$ cat src/rtl/ureg_serial_loader.sv
// Serial loader for a universal shift register chain.
// It accepts a parallel word over a valid/ready handshake and shifts it out on SDL (left) or SDR (right).
module ureg_serial_loader #(
    parameter int unsigned WIDTH = 8
) (
    input  logic             clk,
    input  logic             CLRb,
    input  logic [WIDTH-1:0] data_in,
    input  logic             dir,
    input  logic             start_valid,
    output logic             start_ready,
    input  logic             abort,
    output logic             S1,
    output logic             S0,
    output logic             SDL,
    output logic             SDR,
    output logic             busy,
    output logic             done
);

    localparam int unsigned CW = (WIDTH > 1) ? $clog2(WIDTH) : 1;

    typedef enum logic [1:0] {
        IDLE  = 2'd0,
        SHIFT = 2'd1,
        DONE  = 2'd2
    } state_t;

    state_t          state;
    logic [CW-1:0]   cnt;
    logic [WIDTH-1:0] shadow;
    logic            sdir;

    logic [CW-1:0]   nxt_cnt;
    logic [CW-1:0]   lsb_idx;

    // Index of the bit shown after this edge; the right path walks the word from the LSB upward
    always_comb begin
        nxt_cnt = cnt - CW'(1);
        lsb_idx = CW'(WIDTH - 1) - nxt_cnt;
    end

    always_ff @(posedge clk or negedge CLRb) begin
        if (!CLRb) begin
            state       <= IDLE;
            cnt         <= '0;
            shadow      <= '0;
            sdir        <= 1'b0;
            start_ready <= 1'b1;
            busy        <= 1'b0;
            done        <= 1'b0;
            S1          <= 1'b0;
            S0          <= 1'b0;
            SDL         <= 1'b0;
            SDR         <= 1'b0;
        end else begin
            case (state)
                IDLE: begin
                    done <= 1'b0;
                    if (start_valid) begin
                        // The first bit goes out on the handshake edge itself
                        state       <= SHIFT;
                        shadow      <= data_in;
                        sdir        <= dir;
                        cnt         <= CW'(WIDTH - 1);
                        start_ready <= 1'b0;
                        busy        <= 1'b1;
                        S1          <= dir;
                        S0          <= ~dir;
                        SDL         <= dir ? 1'b0 : data_in[WIDTH-1];
                        SDR         <= dir ? data_in[0] : 1'b0;
                    end
                end

                SHIFT: begin
                    if (abort) begin
                        state       <= IDLE;
                        start_ready <= 1'b1;
                        busy        <= 1'b0;
                        S1          <= 1'b0;
                        S0          <= 1'b0;
                        SDL         <= 1'b0;
                        SDR         <= 1'b0;
                    end else if (cnt == '0) begin
                        state <= DONE;
                        done  <= 1'b1;
                        S1    <= 1'b0;
                        S0    <= 1'b0;
                        SDL   <= 1'b0;
                        SDR   <= 1'b0;
                    end else begin
                        cnt <= nxt_cnt;
                        SDL <= sdir ? 1'b0 : shadow[nxt_cnt];
                        SDR <= sdir ? shadow[lsb_idx] : 1'b0;
                    end
                end

                DONE: begin
                    state       <= IDLE;
                    done        <= 1'b0;
                    busy        <= 1'b0;
                    start_ready <= 1'b1;
                end

                default: begin
                    state       <= IDLE;
                    done        <= 1'b0;
                    busy        <= 1'b0;
                    start_ready <= 1'b1;
                    S1          <= 1'b0;
                    S0          <= 1'b0;
                    SDL         <= 1'b0;
                    SDR         <= 1'b0;
                end
            endcase
        end
    end

endmodule
$ cat config.mk
export PLATFORM = asap7
export DESIGN_NAME = ureg_serial_loader
export DESIGN_NICKNAME = d
export VERILOG_FILES = /design/src/rtl/ureg_serial_loader.sv
export SDC_FILE = /design/constraint.sdc
export NUM_CORES = 1
export LEC_CHECK = 0
export BUFFER_PORTS_ARGS = -buffer_cell BUFx4_ASAP7_75t_R
export CAP_MARGIN = 30
export CORE_MARGIN = 2.5
export CORE_UTILIZATION = 55
export CORNER = WC
export DETAILED_ROUTE_END_ITERATION = 7
export GPL_TIMING_DRIVEN = 0
export PLACE_DENSITY = 0.76
export SLEW_MARGIN = 20
export SYNTH_ARGS = -nofsm -noshare
export SYNTH_HDL_FRONTEND = slang
export SYNTH_SLANG_ARGS = --single-unit
$ cat constraint.sdc
# times in ps, capacitances in fF
create_clock -name clk -period 475 [get_ports clk]
set_input_delay 47.5 -clock clk [delete_from_list [all_inputs] [get_ports clk]]
set_output_delay 47.5 -clock clk [all_outputs]
set_load 2 [all_outputs]
; After elaboration in Yosys (flattened, before gate mapping)
; Index checks and enable logic that the tools add are counted.
[classes]
add_sub_neg = 2
n_reduce_logical = 10
bitwise = 2
n_eq_ne = 8
muxes = 39
order_cmp = 2
[op_table]
columns = operator, count
row1 = $mux W1, 23
row2 = $pmux W1 S3, 4
row3 = $ne A2 B2 Y1 const B, 5
row4 = $reduce_and A2 Y1, 5
row5 = $mux W3, 3
row6 = $lt A3 B4 Y1 const B, 2
row7 = $bmux W1 S3, 2
row8 = $mux W2, 3
row9 = $pmux W3 S2, 1
row10 = $pmux W1 S2, 2
row11 = $pmux W2 S2, 1
row12 = $reduce_and A4 Y1, 1
row13 = $logic_not A3 Y1, 1
row14 = $ne A3 B3 Y1 const B, 1
row15 = $reduce_and A3 Y1, 1
row16 = $sub A3 B1 Y3 const B, 1
row17 = $sub A3 B3 Y3 const A, 1
row18 = $eq A2 B1 Y1 const B, 1
row19 = $eq A2 B2 Y1 const B, 1
row20 = $logic_not A2 Y1, 1
row21 = $not A1 Y1, 2
row22 = $reduce_bool A2 Y1, 1
[totals]
regBits = 21
elab_cells = 74
inputBits = 13
out_inout_bits = 7

; Logic depth before layout (Yosys ltp)
; Gate-level depths: netlist of run 1.
[depth]
depth_word = 8
mapped_depth = 6
mapped_depth_nobuf = 4

; Worst setup path after synthesis of run 1
; OpenSTA, ideal clock, no wires.
[synth_timing]
path_type = register -> register
startpoint = register cnt[0]
endpoint = register SDR
setup_time_ps = 33.0
required_ps = 442.0
path_buffers = 1
path_stages_with_launch = 6
path_slack_ps = 103.1
synth_period_minus_slack_ps = 371.9
arrival_time_ps = 339.0
cell_sequence = DFFASRHQNx1 -> NAND3x2 -> AND4x2 -> OA211x2 -> AO32x1 -> BUFx3
[synth_via]
elab_chain_cells = 8
word_cells_on_any_way = 9
classes_between = add/sub: 2 / mux: 6 / reduce/logical: 1
[synth_lines]
columns = element, line_no
row1 = start: declaration, 30  ; logic [CW-1:0] cnt;
row2 = start signal: assignment, 65  ; cnt <= CW'(WIDTH - 1);
row3 = start signal: assignment, 92  ; cnt <= nxt_cnt;
row4 = $sub A3 B1 Y3, 39  ; nxt_cnt = cnt - CW'(1);
row5 = $sub A3 B3 Y3, 40  ; lsb_idx = CW'(WIDTH - 1) - nxt_cnt;
row6 = $bmux W1 S3, 94  ; SDR <= sdir ? shadow[lsb_idx] : 1'b0;
row7 = $mux W1 (implied by the code), 94
row8 = $mux W1, 94
row9 = $mux W1 (*), 84  ; end else if (cnt == '0) begin
row10 = $mux W1 (*), 76  ; if (abort) begin
row11 = $pmux W1 S3 (*), 57  ; case (state)
row12 = end signal: assignment, 71  ; SDR <= dir ? data_in[0] : 1'b0;
row13 = end signal: assignment, 94
row14 = end: declaration, 16  ; output logic SDR,
; Every way passes the cells marked *; elsewhere a longest branch is shown, timed or not. The select of a mux whose other input is x is not followed.
; A chain may end at the register's enable or synchronous reset.

; Final worst setup path of run 1
; Same ends and word-level chain as after synthesis.

==> results.tsv, run 1 <==
metric	value	unit
Critical Path Source	cnt[0]$_DFFE_PN0P_	
slew of the pin with the lowest slew margin	104	ps
filler-free cell count of the finished design	221	
Power Dens Cells	5640	nW/um^2
CTS Sinks	21	
via count normalized by instance count	5.88	
largest net degree at the start of global routing	15	
total grt overflow	0	
Mapped Cells	134	
wire length of the first global-routing pass	589	microns
crit-path max FO	7	
width of the die	10.8	microns
number of rows in the core area	20	
WP data required	522	ps
clock tree from TritonCTS	done	
number of warning messages in the yosys log	1	
portion of the clock cycle consumed by the worst path in the final layout	85.1	%
number of cells traversed by the worst hold path	2	
Hold/Removal Path Class	input port to flop	
root buffer cell	BUFx2	
end point of the most critical hold path	shadow[2]$_DFFE_PN0P_	
slowest cell delay on critical path	141	ps
result of the run	finished clean	
# diodes	0	
fraction of layout cells with a size suffix above 1	35.9	%
Crit Path Class	flop to flop	
chip height	10.8	microns
Total Negative Setup Slacks	0	ps
CTS Buf Count	3	
fin. max-slew vios	0	
number of setup violations in the final report	0	
top-level port count	20	
highest attainable clock frequency	2470	MHz
Min-Delay Startpoint	data_in[2]	
IR Drop Worst-Case VDD	3.71	mV
GPL Wtd Cong	0.477	
top library cells by usage in the layout, fill and taps aside	DFFASRHQNx1, TIEHIx1, INVx1, BUFx4, AO21x1	
number of remaining DRC errors	0	
wire length per cell after detailed routing	1.57	microns
area share of the largest cell type after synthesis	42.7	%
total placed cells including tap cells	213	
cell taking the most area after synthesis	DFFASRHQNx1	
reg2reg end	SDR$_DFFE_PN0P_	
synthesized area divided by synthesized cell count	0.139	sq um
kind of start point of the critical path	flop	
number of unique standard cell types used by synthesis	31	
register bit count reported by yosys	21	
depth of the CTS H-tree	1	
area growth from synthesis to layout	25.2	%
total core area	31.2	sq um
reg-to-reg startpoint	cnt[0]$_DFFE_PN0P_	
Post-Route Skew	6.53	ps
overall die area	117	sq um
clock latency on the worst-skew pair	71	ps
Final Net Count	195	
maximum clock path buffer count	2	
final critical path time including I/O delays and setup	404	ps
DRT iter0 DRCs	18	
normalized max-slew margin	67.6	%
critical path capture point type	flop	
via count of the first global-routing pass	1278	
Post-CTS Repair Setup Buffers	0	
worst-path cell with the longest stage delay	DFFASRHQNx1	
DRT Pass-1 Iters	2	
Fin. Hold Viols	0	
CP Cell Sequence	NAND3x2 -> AND4x2 -> OA211x2 -> AO32x1 -> BUFx3	
sequential fraction of the synthesis area	42.7	%
wire length after detailed routing	347	microns
total of max-cap violations	0	
internal reg-to-reg setup slack	71	ps
biggest area contributors in the synthesized netlist	DFFASRHQNx1, AO21x1, NAND2x1	
Hold-fix buffers, CTS	4	
setup repair after global routing missed its margin	false	
summed instance area of the synthesized netlist	18.7	sq um
data arrival at the endpoint of the critical path	451	ps
initial core utilization	59.8	%
clock transition at the registers of the reported paths	57	ps
cells on worst reg2reg path	5	
GR Util All Layers	3.94	%
via count	1299	
input/output buffers	19	
post-CTS sizing	0	
detailed placement HPWL	273	microns
remaining antenna violation count	0	
leakage power total	248	nW
registers in the layout (all words and copies together) (netlist names):
| signal | flops |
|---|---|
| busy | 1 |
| shadow | 8 |
| SDL | 1 |
| S1 | 1 |
| cnt | 3 |
| start_ready | 1 |
| SDR | 1 |
| sdir | 1 |
| done | 1 |
| S0 | 1 |
| state | 2 |
cells in the mapped netlist:
library cell / instances
BUFx16f: 1
AO31x2: 1
AO32x1: 3
AO22x1: 1
BUFx8: 1
OA211x2: 2
OA21x2: 9
XNOR2x1: 1
DFFASRHQNx1: 21
BUFx12f: 1
INVx2: 1
OR3x1: 2
OAI21x1: 2
OR4x1: 3
NAND3x1: 1
AOI21x1: 1
AND3x1: 4
BUFx2: 1
BUFx6f: 1
NOR2x1: 7
NAND2x1: 11
NAND3x2: 1
AND2x4: 1
TIEHIx1: 1
INVx1: 20
OAI22x1: 3
OR2x2: 3
AND4x2: 1
AO21x1: 15
AND2x2: 10
BUFx3: 4
where the power goes:
group          internal (mW)  switching [mW]
registers             0.0437         0.00643
clock network         0.0120          0.0129
logic                 0.0310          0.0253
total                 0.0867          0.0447
routing by layer:
layer	routed length, microns	GRT usage, %	vias to the layer above
M4	44	1.76	16
M5	13	1.22	0
M3	173	8.13	75
M2	116	8.05	702
M7	0	0	-
M6	0	0	0
M1	-	-	506
per-stage QoR:
step                area, sq um  power [mW]  setup WS (ps)  utilization [%]  hold slack [ps]
floorplan                  19.5      0.0955            103                -             4.66
global placement           22.6       0.107           84.1             72.6             66.8
detailed placement         22.6       0.107           83.4             72.6             68.0
CTS                        23.4       0.132           72.0             74.9             6.75
global route               23.4       0.137           61.2             74.9             4.29
finish                     23.4       0.132           70.8             74.9             8.40
final cells by class:
class                           instances  area (sq um)
Multi-Input combinational cell         82          8.40
Sequential cell                        21          7.96
Fill cell                             174          7.84
Timing Repair Buffer                   23          2.23
Buffer                                  9          1.33
Tap cell                               40          1.17
Inverter                               21         0.933
Tie cell                               21         0.919
Clock buffer                            4         0.423
critical path: cells and delay by family (launching register included):
kind,cells,cell delay (ps)
AO/OA/AOI/OAI,2,80
buffers and inverters,1,27
flip-flops,1,141
AND/OR/NAND/NOR,2,132
worst max-delay path by stage:
| stage | slack, ps | to | cells after the start |
|---|---|---|---|
| floorplan | 103 | SDR$_DFFE_PN0P_ | 5 |
| global placement | 84 | SDR$_DFFE_PN0P_ | 5 |
| detailed placement | 83 | SDR$_DFFE_PN0P_ | 5 |
| CTS | 72 | SDR$_DFFE_PN0P_ | 5 |
| global route | 61 | SDR$_DFFE_PN0P_ | 5 |
| finish | 71 | SDR$_DFFE_PN0P_ | 5 |
cells by family (layout without fill, tap and decap cells):
group	after synthesis	in the layout	synth area share (%)
AO/OA/AOI/OAI	37	37	21.3
XOR/XNOR	1	1	0.938
buffers and inverters	30	57	12.1
flip-flops	21	21	42.7
other	1	21	0.234
AND/OR/NAND/NOR	44	44	22.8
(Power assumes the default switching activity.)
==> run 2: changes to the inputs <==
--- a/config.mk
+++ b/config.mk
@@ -7,6 +7,7 @@
 export LEC_CHECK = 0
 export BUFFER_PORTS_ARGS = -buffer_cell BUFx4_ASAP7_75t_R
 export CAP_MARGIN = 30
+export CORE_ASPECT_RATIO = 0.7
 export CORE_MARGIN = 2.5
 export CORE_UTILIZATION = 55
 export CORNER = WC
==> run 2 against run 1 <==
Combinational power is essentially flat. Clock skew rose by 0.22 ps. Setup slack worse by 3.6 ps. Critical path depth stayed put. Hold slack better by 1.5 ps. Register-to-register slack got worse by 4 ps. Non-clock buffer count down 1. Flip-flop and latch count did not move. Wire length rose by 6.1%. Sequential share of layout area is 0.56 points higher. Final area fell by 1.6%. Sequential power barely moved. Critical path type unchanged.
==> results.tsv, run 2 (synthesis gave the netlist of run 1 again) <==
metric	value	unit
CTS Sinks	21	
wire length after detailed routing	368	microns
share of power burned in combinational logic	45.1	%
input/output buffers	19	
final critical path time including I/O delays and setup	408	ps
portion of the clock cycle consumed by the worst path in the final layout	85.9	%
via count	1298	
normalized max-slew margin	67.4	%
number of remaining DRC errors	0	
root buffer cell	BUFx2	
slew of the pin with the lowest slew margin	104	ps
GPL Wtd Cong	0.509	
WP data required	519	ps
total grt overflow	0	
Post-Route Skew	6.75	ps
total of max-cap violations	0	
maximum clock path buffer count	2	
leakage power total	243	nW
highest attainable clock frequency	2450	MHz
# diodes	0	
remaining antenna violation count	0	
largest net degree at the start of global routing	22	
Final Net Count	194	
CTS Buf Count	3	
kind of start point of the critical path	flop	
data arrival at the endpoint of the critical path	452	ps
width of the die	12.0	microns
Fin. Hold Viols	0	
Power Dens Cells	5480	nW/um^2
GR Util All Layers	3.94	%
result of the run	finished clean	
share of power burned in registers	40.0	%
via count of the first global-routing pass	1199	
max reg flops	8	
fraction of layout cells with a size suffix above 1	35.6	%
M4 layer wire length in the routed design	52	microns
DRT Pass-1 Iters	4	
number of rows in the core area	17	
largest registers	shadow x8, cnt x3, state x2	
clock transition at the registers of the reported paths	54	ps
number of setup violations in the final report	0	
clock latency on the worst-skew pair	70	ps
initial core utilization	58.8	%
via count normalized by instance count	6.07	
critical path capture point type	flop	
setup repair after global routing missed its margin	false	
fin. max-slew vios	0	
wire length per cell after detailed routing	1.72	microns
switching share of total power	35.3	%
cell-internal power	81.3	uW
area growth from synthesis to layout	23.1	%
wire length on M2	130	microns
Reg with most FFs	shadow	
switching power	44.4	uW
fin util	72.4	%
total core area	31.7	sq um
DRT iter0 DRCs	24	
top-level port count	20	
IR Drop Worst-Case VDD	1.60	mV
top library cells by usage in the layout, fill and taps aside	DFFASRHQNx1, TIEHIx1, INVx1, BUFx4, AO21x1	
worst setup slack after layout	67.1	ps
Crit Path Class	flop to flop	
Total Negative Setup Slacks	0	ps
wire length of the first global-routing pass	591	microns
WL M3	168	microns
Setup Slack @ Placement	77.7	ps
crit-path max FO	7	
overall die area	118	sq um
chip height	9.87	microns
depth of the CTS H-tree	1	
clock tree from TritonCTS	done	
clock share of power	14.9	%
detailed placement HPWL	285	microns
Hold/Removal Path Class	input port to flop	
==> run 2: cell types whose count changed in the layout (fill, tap and decap cells not counted) <==
| cell | previous run | this run |
|---|---|---|
| BUFx10 | 1 | 0 |
==> run 2: layer usage <==
metal	track usage, %	vias up	part of all wire (%)
M1	-	506	-
M4	2.76	20	14
M3	6.66	67	46
M5	1.66	2	4.3
M6	0	0	0
M2	8.45	703	35
M7	0	-	0
==> run 2: metrics by stage <==
step,instances,power [mW],cell area (sq um),hold WS (ps)
after floorplan,154,0.0955,19.5,4.66
after global placement,207,0.107,22.5,67.3
after detailed placement,207,0.108,22.5,67.6
after CTS,213,0.126,22.9,0.750
after global routing,214,0.131,23.0,6.42
final,214,0.126,23.0,9.89
==> run 2: power groups by stage <==
| stage | registers, mW | logic, mW | clock network [mW] |
|---|---|---|---|
| finish | 0.0504 | 0.0568 | 0.0188 |
| global route | 0.0509 | 0.0596 | 0.0201 |
| floorplan | 0.0506 | 0.0448 | 0 |
| detailed placement | 0.0515 | 0.0561 | 0 |
| global placement | 0.0513 | 0.0557 | 0 |
| CTS | 0.0504 | 0.0568 | 0.0190 |
==> run 2: worst max-delay path, stage by stage, from the launching register on <==
cell and delay [ps]:
DFFASRHQNx1 140, NAND3x2 64, AND4x2 68, OA211x2 43, AO32x1 38, BUFx3 27
==> run 2: layout make-up <==
class	count	area, sq um
Inverter	21	0.933
Fill cell	184	8.75
Multi-Input combinational cell	82	8.40
Timing Repair Buffer	22	2.16
Sequential cell	21	7.96
Buffer	9	1.33
Tap cell	34	0.991
Tie cell	21	0.919
Clock buffer	4	0.292
==> run 2: path summary, 6_finish.rpt <==
check | start | end | slack [ps] | cells after the start
setup / recovery | cnt[0]$_DFFE_PN0P_ | SDR$_DFFE_PN0P_ | 67 | 5
hold / removal | data_in[2] | shadow[2]$_DFFE_PN0P_ | 10 | 2
setup reg to reg | cnt[0]$_DFFE_PN0P_ | SDR$_DFFE_PN0P_ | 67 | 5
hold reg to reg | S1$_DFFE_PN0P_ | S1$_DFFE_PN0P_ | 81 | 1
max in group asynchronous | CLRb | start_ready$_DFFE_PN1P_ | 391 | 3
min in group asynchronous | CLRb | shadow[2]$_DFFE_PN0P_ | 24 | 3
==> run 2: repair_timing <==
item | in CTS | in global routing
gates resized for setup | 0 | 0
hold buffers | 2 | 1
setup buffers | 0 | 0
hold endpoints to repair | 22 | 9
==> run 3: changes to the inputs <==
--- a/config.mk
+++ b/config.mk
@@ -7,14 +7,15 @@
 export LEC_CHECK = 0
 export BUFFER_PORTS_ARGS = -buffer_cell BUFx4_ASAP7_75t_R
 export CAP_MARGIN = 30
+export CELL_PAD_IN_SITES_DETAIL_PLACEMENT = 0
+export CELL_PAD_IN_SITES_GLOBAL_PLACEMENT = 1
 export CORE_ASPECT_RATIO = 0.7
 export CORE_MARGIN = 2.5
-export CORE_UTILIZATION = 55
+export CORE_UTILIZATION = 30
 export CORNER = WC
 export DETAILED_ROUTE_END_ITERATION = 7
 export GPL_TIMING_DRIVEN = 0
-export PLACE_DENSITY = 0.76
-export SLEW_MARGIN = 20
+export PLACE_DENSITY = 0.56
 export SYNTH_ARGS = -nofsm -noshare
 export SYNTH_HDL_FRONTEND = slang
 export SYNTH_SLANG_ARGS = --single-unit
==> run 3 against run 2 <==
Core utilization is 32 points lower. First-iteration DRC count down 33%. Combinational power is essentially flat. Largest cell class unchanged. Largest power group unchanged.
==> results.tsv, run 3 (synthesis gave the netlist of run 1 again) <==
metric	value	unit
critical path capture point type	flop	
Crit Path Class	flop to flop	
highest attainable clock frequency	2500	MHz
crit path buf inv count	1	
area taken by multi-input logic gates	8.40	sq um
via count normalized by instance count	5.64	
footprint of the flip-flops and latches	7.96	sq um
IR Drop Worst-Case VDD	1.69	mV
area growth from synthesis to layout	25.8	%
total core area	58.0	sq um
fin util	40.5	%
depth of the CTS H-tree	1	
chip height	11.6	microns
max reg flops	8	
total placed cells including tap cells	219	
CTS Buf Count	3	
total of max-cap violations	0	
remaining antenna violation count	0	
portion of the clock cycle consumed by the worst path in the final layout	84.3	%
# diodes	0	
switching share of total power	35.7	%
share of power burned in registers	39.5	%
GRT Max-Usage Layer	M2	
Hold/Removal Path Class	input port to flop	
crit-path max FO	7	
wire length of the first global-routing pass	651	microns
grt M3 use	5.34	%
input/output buffers	19	
Power Dens Cells	5420	nW/um^2
leakage power total	245	nW
width of the die	14.4	microns
M2 Usage GRT	6.86	%
clock latency on the worst-skew pair	72	ps
total grt overflow	0	
clock transition at the registers of the reported paths	58	ps
GR Layer Usage M4	1.86	%
worst-path cell with the longest stage delay	DFFASRHQNx1	
root buffer cell	BUFx2	
Reg with most FFs	shadow	
Critical Path Source	cnt[0]$_DFFE_PN0P_	
fill count	312	
initial core utilization	32.2	%
top-level port count	20	
DRT Pass-1 Iters	2	
critical path's top delay family	flip-flops	
kind of start point of the critical path	flop	
Total Negative Setup Slacks	0	ps
Post-Route Skew	6.84	ps
largest registers	shadow x8, cnt x3, state x2	
overall power of the completed layout	127	uW
post-CTS sizing	0	
share of power burned in combinational logic	44.7	%
overall die area	167	sq um
final critical path time including I/O delays and setup	400	ps
via count	1285	
number of setup violations in the final report	0	
number of remaining DRC errors	0	
number of rows in the core area	23	
CP Cell Sequence	NAND3x2 -> AND4x2 -> OA211x2 -> AO32x1 -> BUFx3	
clock tree from TritonCTS	done	
Fin. Hold Viols	0	
cell-internal power	81.5	uW
result of the run	finished clean	
filler-free cell count of the finished design	228	
reg-to-reg startpoint	cnt[0]$_DFFE_PN0P_	
slowest cell delay on critical path	141	ps
wire length per cell after detailed routing	1.79	microns
data arrival at the endpoint of the critical path	450	ps
GPL Wtd Cong	0.526	
Final Net Count	196	
GR Util All Layers	3.07	%
fin. max-slew vios	0	
maximum clock path buffer count	2	
via count of the first global-routing pass	1212	
clock share of power	15.8	%
normalized max-slew margin	60.5	%
setup repair after global routing missed its margin	false	
detailed placement HPWL	310	microns
DRT iter0 DRCs	16	
Min-Delay Startpoint	data_in[2]	
largest net degree at the start of global routing	19	
switching power	45.5	uW
wire length after detailed routing	409	microns
top library cells by usage in the layout, fill and taps aside	DFFASRHQNx1, TIEHIx1, INVx1, BUFx4, AO21x1	
slew of the pin with the lowest slew margin	126	ps
WP data required	524	ps
CTS Sinks	21	
fraction of layout cells with a size suffix above 1	36.3	%
==> run 3: area by class of cell <==
class	count	share of cell area (%)
multi-input combinational	82	35.8
sequential	21	33.9
timing repair buffer	24	9.81
tap	46	5.71
buffer	9	5.65
inverter	21	3.98
tie	21	3.91
clock buffer	4	1.24
==> run 3: per-stage QoR <==
step           hold slack (ps)  instance area (sq um)  setup WS [ps]
6_report                  7.39                   23.5           74.6
5_1_grt                   3.56                   23.5           62.3
4_1_cts                  0.319                   23.4           71.0
3_5_place_dp              69.7                   22.8           79.5
3_3_place_gp              69.9                   22.8           76.6
2_1_floorplan             4.66                   19.5            103
==> run 3: worst register-to-register path, delay by kind of cell, from the launching register on <==
kind / cells / stage delay [ps]
buffers and inverters: 1 / 26
AO/OA/AOI/OAI: 2 / 79
flip-flops: 1 / 141
AND/OR/NAND/NOR: 2 / 133
==> run 3: final timing paths <==
path | end | slack, ps | cells after the start
worst max register to register | SDR$_DFFE_PN0P_ | 75 | 5
worst min-delay path | shadow[2]$_DFFE_PN0P_ | 7 | 2
worst min register to register | S1$_DFFE_PN0P_ | 81 | 1
min in group asynchronous | start_ready$_DFFE_PN1P_ | 25 | 4
worst max-delay path | SDR$_DFFE_PN0P_ | 75 | 5
max in group asynchronous | cnt[0]$_DFFE_PN0P_ | 343 | 5
==> run 3: timing repair <==
| item | CTS | global route |
|---|---|---|
| hold buffers | 4 | 1 |
| setup buffers | 0 | 0 |
| endpoints found under the hold margin | 22 | 1 |
==> run 3: layer usage <==
layer | wire length (microns) | vias up
M2 | 179 | 707
M7 | 0 | -
M1 | - | 508
M3 | 171 | 57
M5 | 20 | 0
M6 | 0 | 0
M4 | 37 | 13
==> run 3: power groups by stage <==
stage	sequential [mW]	combinational [mW]	clock (mW)
floorplan	0.0506	0.0448	0
global placement	0.0514	0.0567	0
detailed placement	0.0515	0.0565	0
CTS	0.0504	0.0573	0.0206
global route	0.0510	0.0604	0.0217
finish	0.0503	0.0568	0.0201
